### config.mk
export PLATFORM = asap7
export DESIGN_NAME = multi_lane_deserializer
export DESIGN_NICKNAME = d
export VERILOG_FILES = /design/src/rtl/multi_lane_deserializer.sv
export SDC_FILE = /design/constraint.sdc
export NUM_CORES = 1
export LEC_CHECK = 0
export CAP_MARGIN = 25
export CORE_ASPECT_RATIO = 2
export CORE_MARGIN = 0.5
export CORE_UTILIZATION = 30
export CORNER = WC
export CTS_CLUSTER_SIZE = 24
export DETAILED_ROUTE_END_ITERATION = 8
export DONT_BUFFER_PORTS = 1
export MAX_ROUTING_LAYER = M5
export SYNTH_ARGS = -nofsm -noshare
export SYNTH_HDL_FRONTEND = slang
export SYNTH_SLANG_ARGS = --single-unit
### constraint.sdc
# times in ps, capacitances in fF
create_clock -name clk -period 435 [get_ports clk]
set_clock_uncertainty 15 [all_clocks]
set_input_delay 43.5 -clock clk [delete_from_list [all_inputs] [get_ports clk]]
set_output_delay 43.5 -clock clk [all_outputs]
set_load 0.5 [all_outputs]
### src/rtl/multi_lane_deserializer.sv
// -----------------------------------------------------------------------------
// multi_lane_deserializer
//
// Receive-side deserializer for the USB4 logical layer. Each clock edge samples
// one serial bit per lane into that lane's shift register. A complete word is
// copied to rx_parallel with a one-cycle rx_valid strobe. The word length
// depends on the selected speed:
//   GEN4 (00/11) : 8 bits, MSB-first (first bit received ends up in bit 7)
//   GEN3 (01)    : WIDTH bits, LSB-first
//   GEN2 (10)    : WIDTH/2 bits, LSB-first
// bit_slip holds the bit counter for one edge, which moves the word boundary
// one bit later. A change of gen_speed restarts deserialization cleanly.
//
// Ports
//   clk           in   sample clock, one bit per lane per rising edge
//   rst           in   asynchronous active-low reset
//   enable_deser  in   deserializer enable; low clears synchronously
//   gen_speed     in   speed select (see table above)
//   rx_ser        in   serial bit of lane i on bit i
//   bit_slip      in   delay the word boundary by one bit
//   rx_parallel   out  lane i word on [i*WIDTH +: WIDTH], held between words
//   rx_valid      out  one-cycle pulse when rx_parallel is reloaded
//   descr_rst     out  descrambler reset, high one edge before a word's last bit
//   enable_dec    out  decoder enable, high once the first word is delivered
// -----------------------------------------------------------------------------
module multi_lane_deserializer #(
    parameter int WIDTH = 132,
    parameter int LANES = 2
) (
    input  logic                   clk,
    input  logic                   rst,
    input  logic                   enable_deser,
    input  logic [1:0]             gen_speed,
    input  logic [LANES-1:0]       rx_ser,
    input  logic                   bit_slip,
    output logic [LANES*WIDTH-1:0] rx_parallel,
    output logic                   rx_valid,
    output logic                   descr_rst,
    output logic                   enable_dec
);

    localparam int         CW   = $clog2(WIDTH);
    localparam logic [1:0] GEN3 = 2'b01;
    localparam logic [1:0] GEN2 = 2'b10;

    logic [WIDTH-1:0]       sr_q [LANES];
    logic [WIDTH-1:0]       sr_d [LANES];
    logic [CW-1:0]          count_q, count_d;
    logic [1:0]             gen_q, gen_d;
    logic [LANES*WIDTH-1:0] par_q, par_d;
    logic                   valid_q, valid_d;
    logic                   dec_q, dec_d;

    logic [CW-1:0]          last_cnt;
    logic [CW-1:0]          pen_cnt;
    logic                   is_gen4;
    logic                   capture;

    // Terminal count (N-1) and the count one before it (N-2) for the
    // speed that is currently running.
    always_comb begin
        last_cnt = CW'(7);
        pen_cnt  = CW'(6);
        case (gen_q)
            GEN3: begin
                last_cnt = CW'(WIDTH - 1);
                pen_cnt  = CW'(WIDTH - 2);
            end
            GEN2: begin
                last_cnt = CW'(WIDTH/2 - 1);
                pen_cnt  = CW'(WIDTH/2 - 2);
            end
            default: begin
                last_cnt = CW'(7);
                pen_cnt  = CW'(6);
            end
        endcase
    end

    // 00 and 11 both select GEN4.
    assign is_gen4 = (gen_q[0] == gen_q[1]);
    assign capture = (count_q == last_cnt) && !bit_slip;

    always_comb begin
        sr_d    = sr_q;
        count_d = count_q;
        gen_d   = gen_q;
        par_d   = par_q;
        valid_d = 1'b0;
        dec_d   = dec_q;

        if (!enable_deser) begin
            sr_d    = '{default: '0};
            count_d = '0;
            gen_d   = 2'b00;
            par_d   = '0;
            dec_d   = 1'b0;
        end else if (gen_speed != gen_q) begin
            // Restart on speed change: nothing is sampled on this edge.
            sr_d    = '{default: '0};
            count_d = '0;
            gen_d   = gen_speed;
            dec_d   = 1'b0;
        end else begin
            for (int l = 0; l < LANES; l++) begin
                case (gen_q)
                    GEN3:    sr_d[l] = {rx_ser[l], sr_q[l][WIDTH-1:1]};
                    // Upper half stays zero so the captured word needs no mask.
                    GEN2:    sr_d[l] = {{(WIDTH/2){1'b0}}, rx_ser[l], sr_q[l][WIDTH/2-1:1]};
                    default: sr_d[l] = {sr_q[l][WIDTH-2:0], rx_ser[l]};
                endcase
            end

            if (!bit_slip) begin
                count_d = (count_q == last_cnt) ? '0 : count_q + CW'(1);
            end

            if (capture) begin
                valid_d = 1'b1;
                dec_d   = 1'b1;
                for (int l = 0; l < LANES; l++) begin
                    // GEN4 shifts left forever; only the newest 8 bits are the word.
                    par_d[l*WIDTH +: WIDTH] = is_gen4 ? {{(WIDTH-8){1'b0}}, sr_d[l][7:0]}
                                                      : sr_d[l];
                end
            end
        end
    end

    always_ff @(posedge clk or negedge rst) begin
        if (!rst) begin
            sr_q    <= '{default: '0};
            count_q <= '0;
            gen_q   <= 2'b00;
            par_q   <= '0;
            valid_q <= 1'b0;
            dec_q   <= 1'b0;
        end else begin
            sr_q    <= sr_d;
            count_q <= count_d;
            gen_q   <= gen_d;
            par_q   <= par_d;
            valid_q <= valid_d;
            dec_q   <= dec_d;
        end
    end

    assign rx_parallel = par_q;
    assign rx_valid    = valid_q;
    assign enable_dec  = dec_q;
    assign descr_rst   = enable_deser & rst & (count_q == pen_cnt) & (gen_speed == gen_q);

endmodule

==> results of run 1 <==
[Yosys cell counts]
master       number  area (µm²)
NOR3x1            7       1.123
OR3x1             1     0.08748
TIEHIx1           1     0.04374
OAI21x1           1      0.1166
XOR2x2            3      0.4811
AND3x1          252       22.04
INVx1           528       23.09
OA21x2            6      0.6124
AOI211x1          1      0.1750
AND4x1            3      0.3062
XNOR2x2           7       1.123
DFFASRHQNx1     540       204.7
XOR2x1            2      0.3499
BUFx2           393       28.65
OR4x1             2      0.2041
AO22x1          133       17.45
AO32x1            2      0.2333
BUFx3            31       2.712
NOR2x1            3      0.2624
AND2x2          402       35.17
AO33x2            1      0.1458
BUFx4f            2      0.2333
NAND2x1         132       11.55
BUFx6f            3      0.4374
OR2x2             5      0.4374
AO21x1          267       23.36
OA211x2         409       47.71
[cell usage in the layout, fill, tap and decap left out, types with 3 or more instances in the layout]
cell / n
BUFx16f: 8
INVx1: 526
BUFx4f: 22
BUFx24: 36
AO22x1: 131
BUFx10: 3
DFFASRHQNx1: 540
BUFx6f: 79
NOR2x1: 3
INVx4: 3
NOR3x1: 7
BUFx3: 18
TIEHIx1: 540
AND2x2: 401
BUFx12f: 138
OA211x2: 409
XOR2x2: 3
AO21x1: 267
AND3x1: 252
BUFx2: 84
BUFx8: 6
BUFx4: 11
NAND2x1: 130
INVx3: 4
OR2x2: 5
BUFx5: 3
XNOR2x2: 7
OA21x2: 6
[cell type report]
cell class	count	area share (%)
flip-flops and latches	540	40.12
clock inverters	10	0.3201
clock buffers	39	2.678
multi-input cells	1640	32.01
tie cells	540	4.629
well taps	491	2.806
repair buffers	369	12.89
inverters	528	4.538
[cells by family (layout without fill, tap and decap cells)]
kind of cell | count (synthesis) | count (layout) | share of synthesized area (%)
compound gates | 820 | 820 | 21.24
xor+xnor | 12 | 13 | 0.4621
buf+inv | 957 | 946 | 13.04
flops | 540 | 540 | 48.42
other cells | 1 | 540 | 0.01035
simple gates | 807 | 807 | 16.84
[worst register-to-register path: stages (launching register included)]
cell and delay [ps]:
DFFASRHQNx1 97, BUFx3 42, INVx2 14, AO22x2 34, BUFx2 28, AND4x2 75, OAI21x1 32, BUFx6f 45
BUFx12f 40, BUFx6f 33, BUFx12f 26, AO21x1 44
[power groups by stage]
stage | clock (mW) | combinational [mW] | sequential, mW
final | 0.984 | 0.300 | 0.649
after global routing | 1.03 | 0.315 | 0.649
after CTS | 0.994 | 0.207 | 0.649
after detailed placement | 0 | 0.184 | 0.665
after global placement | 0 | 0.183 | 0.665
after floorplan | 0 | 0.160 | 0.664
[sequential cells by signal, indices dropped and copies added, names as in the netlist]
| name | count |
|---|---|
| gen_q | 2 |
| sr_q | 264 |
| enable_dec | 1 |
| rx_parallel | 264 |
| rx_valid | 1 |
| count_q | 8 |
[stage by stage]
stage,power (mW),hold WS [ps],cell area [µm²],setup slack (ps)
2_1_floorplan,0.8234,0.2522,448.8,-9.740
3_3_place_gp,0.8477,5.533,448.5,-82.69
6_report,1.933,15.23,510.2,-104.6
5_1_grt,1.992,6.183,510.2,-122.0
4_1_cts,1.850,0.2476,473.3,-113.5
3_5_place_dp,0.8487,5.162,448.5,-105.2
[worst max-delay path by stage]
stage / to / startpoint / cells after the start / slack (ps)
5_1_grt: descr_rst / gen_q[1] / 8 / -122
6_report: rx_parallel[156] / gen_q[1] / 11 / -105
3_5_place_dp: rx_parallel[185] / enable_deser / 5 / -105
3_3_place_gp: rx_parallel[192] / enable_deser / 5 / -83
4_1_cts: descr_rst / gen_q[0] / 7 / -113
2_1_floorplan: rx_parallel[100] / gen_q[0] / 9 / -10
[metal layers]
metal	vias to the layer above	routed length, µm	GRT usage (%)
M1	10589	-	-
M2	17143	3999	18.43
M3	1748	5089	14.04
M4	125	1221	2.532
M5	0	156	1.091
M6	0	0	-
M7	-	0	-
[repair_timing]
action | 4_1_cts | 5_1_grt
hold buffers | 27 | 1
endpoints found under the hold margin | 487 | 6
setup buffers | 12 | 72
gates cloned | 14 | 73
setup endpoints to repair | 500 | 531
pin swaps | 6 | 59
==> flow_summary.toml, run 1 <==
[cells_and_area]
area_growth_pct = 20.67
drive_above_1_share_pct = 34.32
num_antenna_cells = 0
fin_util_pct = 36.44
multi_input_area_um2 = 163.3
final_nets = 3656
nFillCells = 6232
regArea_um2 = 204.7
stdcell_count = 4157

[cts]
cts_tree = "done"
root_buffer = "BUFx16f"
cts_num_sinks = 540
path_clk_slew_ps = 26
cts_buffer_depth = 3
h-tree-depth = 1
numCtsBuffers = 29
clock_latency_ps = 124

[min_path]
hold_path_depth = 4
min_from = "rx_ser[0]"
hold_path_class = "input port to flip-flop"
whs_endpoint = "sr_q[263]"

[setup_path]
path_cells = "BUFx3, INVx2, AO22x2, BUFx2, AND4x2, OAI21x1, BUFx6f, BUFx12f, BUFx6f, BUFx12f, AO21x1"
worstPathMaxFanout = 11
cp-start-kind = "flip-flop"
cp_num_buf_inv = 7
cp-end-kind = "flip-flop"
crit_arrival_ps = 635
r2r_slack_ps = -105
critical_path_class = "flip-flop to flip-flop"
rr_worst_depth = 11
reg2reg_to = "rx_parallel[156]"
cpMaxStageDelayCell = "DFFASRHQNx1"
critPathMaxStageDelay_ps = 97
reg2reg_from = "gen_q[1]"
required_ps = 530
critPathTopFamily = "buffers and inverters"

[power_and_ir_drop]
ir_drop_mv = 3.442
p_switching_uw = 593.0
pwr_density_cell_mw_per_mm2 = 3788
switching_share_pct = 30.68
clkPwrFrac_pct = 50.9
seq_power_share_pct = 33.6
p_comb_share_pct = 15.5
p_int_mw = 1.333
total_leakage_power_nw = 6648

[outcome]
violations = "setup timing"
outcome = "finished with violations"

[route]
routed_wl_um = 10470
post_drt_wl_per_cell_um = 2.518
via_count = 29605
drc = 0
viasPerCell = 7.122
first_pass_iters = 4
drtAntennaViolNets = 0
drt_iter0_drc = 992

[yosys]
yosysUniqueCellTypes = 27
seq_area_frac_synth_pct = 48.42
syn_area_um2 = 422.8
synth_seq_cells = 540
ys_warn_count = 1
syn_inst = 3137
syn_avg_cell_area_um2 = 0.1348

[sta]
slew_viol_final = 0
slew_headroom_pct = 25.22
worst_slew_pin_slew_ps = 239.3
fmax_mhz = 1853
fin_ws_ps = -104.6
fin_crit_sh_pct = 124.0
final.min_clock_period_ps = 539.6
hold_violations = 0
rsz0062_at_grt = "true"
fin_tns_setup_ps = -34128
setup-violations-final = 519

[placement]
routabilityCongestion = 0.5847
dp.cells = 3908
hpwlAfterDp_um = 5906
port_buffers = 0

[floorplanning]
coreArea_mm2 = 0.001400
die-area_mm2 = 0.001490
ios = 275
rows = 196
dieHeight_um = 54.09
die_w_um = 27.55
start_util_pct = 30.19

[global_route]
grt_pass1_vias = 24918
grt.total_usage_pct = 9.541
grt_pass1_wl_um = 14320
grt_max_degree = 229
gr-total-overflow = 0

[job]
max-cap-violations = 0
Note: power is estimated with default switching activity, not from simulation.
==> inputs of run 2 (changes only) <==
Settings changed: PLACE_DENSITY_LB_ADDON set to 0.25.
==> run 2 against run 1 <==
The run still ends with setup timing unresolved. Global-route usage up 0.75 points. Sequential share of layout area about the same. Power down 0.89%. First-iteration DRC count down 25%. Largest cell class unchanged. Sequential cell count unchanged. Sequential power about the same. Cell area about the same. Setup slack worse by 1.6 ps.
==> flow_summary.toml, run 2 (synthesis results as in run 1) <==
[outcome]
outcome = "finished with violations"
violations = "setup timing"

[cts]
cts_tree = "done"
root_buffer = "BUFx16f"
cts_num_sinks = 540
h-tree-depth = 1
path_clk_slew_ps = 26
numCtsBuffers = 29
cts_buffer_depth = 3
clock_latency_ps = 126

[sta]
fin_crit_sh_pct = 124.4
hold_violations = 0
slew_headroom_pct = 20.81
setup-violations-final = 537
rsz0062_at_grt = "true"
final.min_clock_period_ps = 541.2
fin_tns_setup_ps = -37393
worst_slew_pin_slew_ps = 253.4
fin_ws_ps = -106.2
slew_viol_final = 0
fmax_mhz = 1848

[setup_path]
worstPathMaxFanout = 8
required_ps = 510
cp-start-kind = "flip-flop"
cp-end-kind = "flip-flop"
r2r_slack_ps = -106
critical_path_class = "flip-flop to flip-flop"
crit_arrival_ps = 616

[power_and_ir_drop]
total_leakage_power_nw = 6658
ir_drop_mv = 4.077
p_total_mw = 1.915
pwr_density_cell_mw_per_mm2 = 3755

[route]
drc = 0
post_drt_wl_per_cell_um = 2.472
via_count = 29529
drtAntennaViolNets = 0
viasPerCell = 6.963
first_pass_iters = 4
routed_wl_um = 10490
drt_iter0_drc = 748

[cells_and_area]
regArea_um2 = 204.7
final_nets = 3740
final_cell_mix = "540 x DFFASRHQNx1, 540 x TIEHIx1, 526 x INVx1"
drive_above_1_share_pct = 36.32
area_growth_pct = 20.66
multi_input_area_um2 = 164.4
num_antenna_cells = 0
nFillCells = 6683

[floorplanning]
rows = 196
coreArea_mm2 = 0.001400
start_util_pct = 30.19
die_w_um = 27.55
dieHeight_um = 54.09
die-area_mm2 = 0.001490
ios = 275

[global_route]
grt_max_degree = 442
grt_pass1_wl_um = 15260
grt_pass1_vias = 25679
grt.total_usage_pct = 10.29
gr-total-overflow = 0

[placement]
hpwlAfterDp_um = 5962
port_buffers = 0
routabilityCongestion = 0.5734

[job]
max-cap-violations = 0

[min_path]
hold_path_class = "input port to flip-flop"
-- run 2: worst paths after layout --
check                             start               end  cells after the start
setup / recovery               gen_q[0]  rx_parallel[258]                     10
hold / removal             enable_deser    rx_parallel[5]                      3
setup reg to reg               gen_q[0]  rx_parallel[258]                     10
hold reg to reg                sr_q[59]          sr_q[58]                      2
max in group asynchronous           rst         sr_q[188]                      6
min in group asynchronous           rst         sr_q[147]                      4
-- run 2: worst max-delay path, cell delays in order, from the launching register on --
cell	delay [ps]
DFFASRHQNx1	115
BUFx3	44
INVx3	14
NOR2x1	13
AO33x2	69
BUFx6f	33
OAI21x1	29
BUFx6f	39
BUFx12f	31
BUFx12f	44
AO21x1	28
-- run 2: power by group --
| group | switching (mW) | leakage, nW | internal, mW |
|---|---|---|---|
| Combinational | 0.162 | 5360 | 0.110 |
| Clock | 0.412 | 325 | 0.577 |
| Sequential | 0.00710 | 972 | 0.641 |
-- run 2: layout make-up --
cell class	instances	share of cell area, %
sequential	540	40.13
multi-input combinational	1639	32.23
timing repair buffer	454	12.72
tie	540	4.630
inverter	528	4.536
tap	491	2.807
clock buffer	40	2.758
clock inverter	9	0.2001
-- run 2: per-stage QoR --
step	area [µm²]	utilization, %	hold WS (ps)	instances	setup WS [ps]
3_5_place_dp	447.7	31.97	7.669	3912	-66.90
5_1_grt	510.2	36.43	0.2505	4241	-121.5
4_1_cts	495.7	35.40	1.553	4191	-113.0
3_3_place_gp	447.7	31.97	9.257	3912	-59.87
6_report	510.2	36.43	7.990	4241	-106.2
2_1_floorplan	448.8	-	0.2522	3676	-9.740
-- run 2: per-layer routing --
| metal | GRT usage, % | up-vias | wire length, µm |
|---|---|---|---|
| M1 | - | 10757 | - |
| M2 | 20.44 | 17227 | 4345 |
| M3 | 15.22 | 1418 | 4984 |
| M4 | 2.113 | 127 | 975 |
| M5 | 1.109 | 0 | 178 |
| M6 | - | 0 | 0 |
| M7 | - | - | 0 |
-- run 2: repair_timing --
item	CTS	global route
hold buffers	151	3
pin swaps	19	41
setup buffers	33	33
hold endpoints to repair	520	23
gates cloned	46	28
setup endpoints to repair	523	534
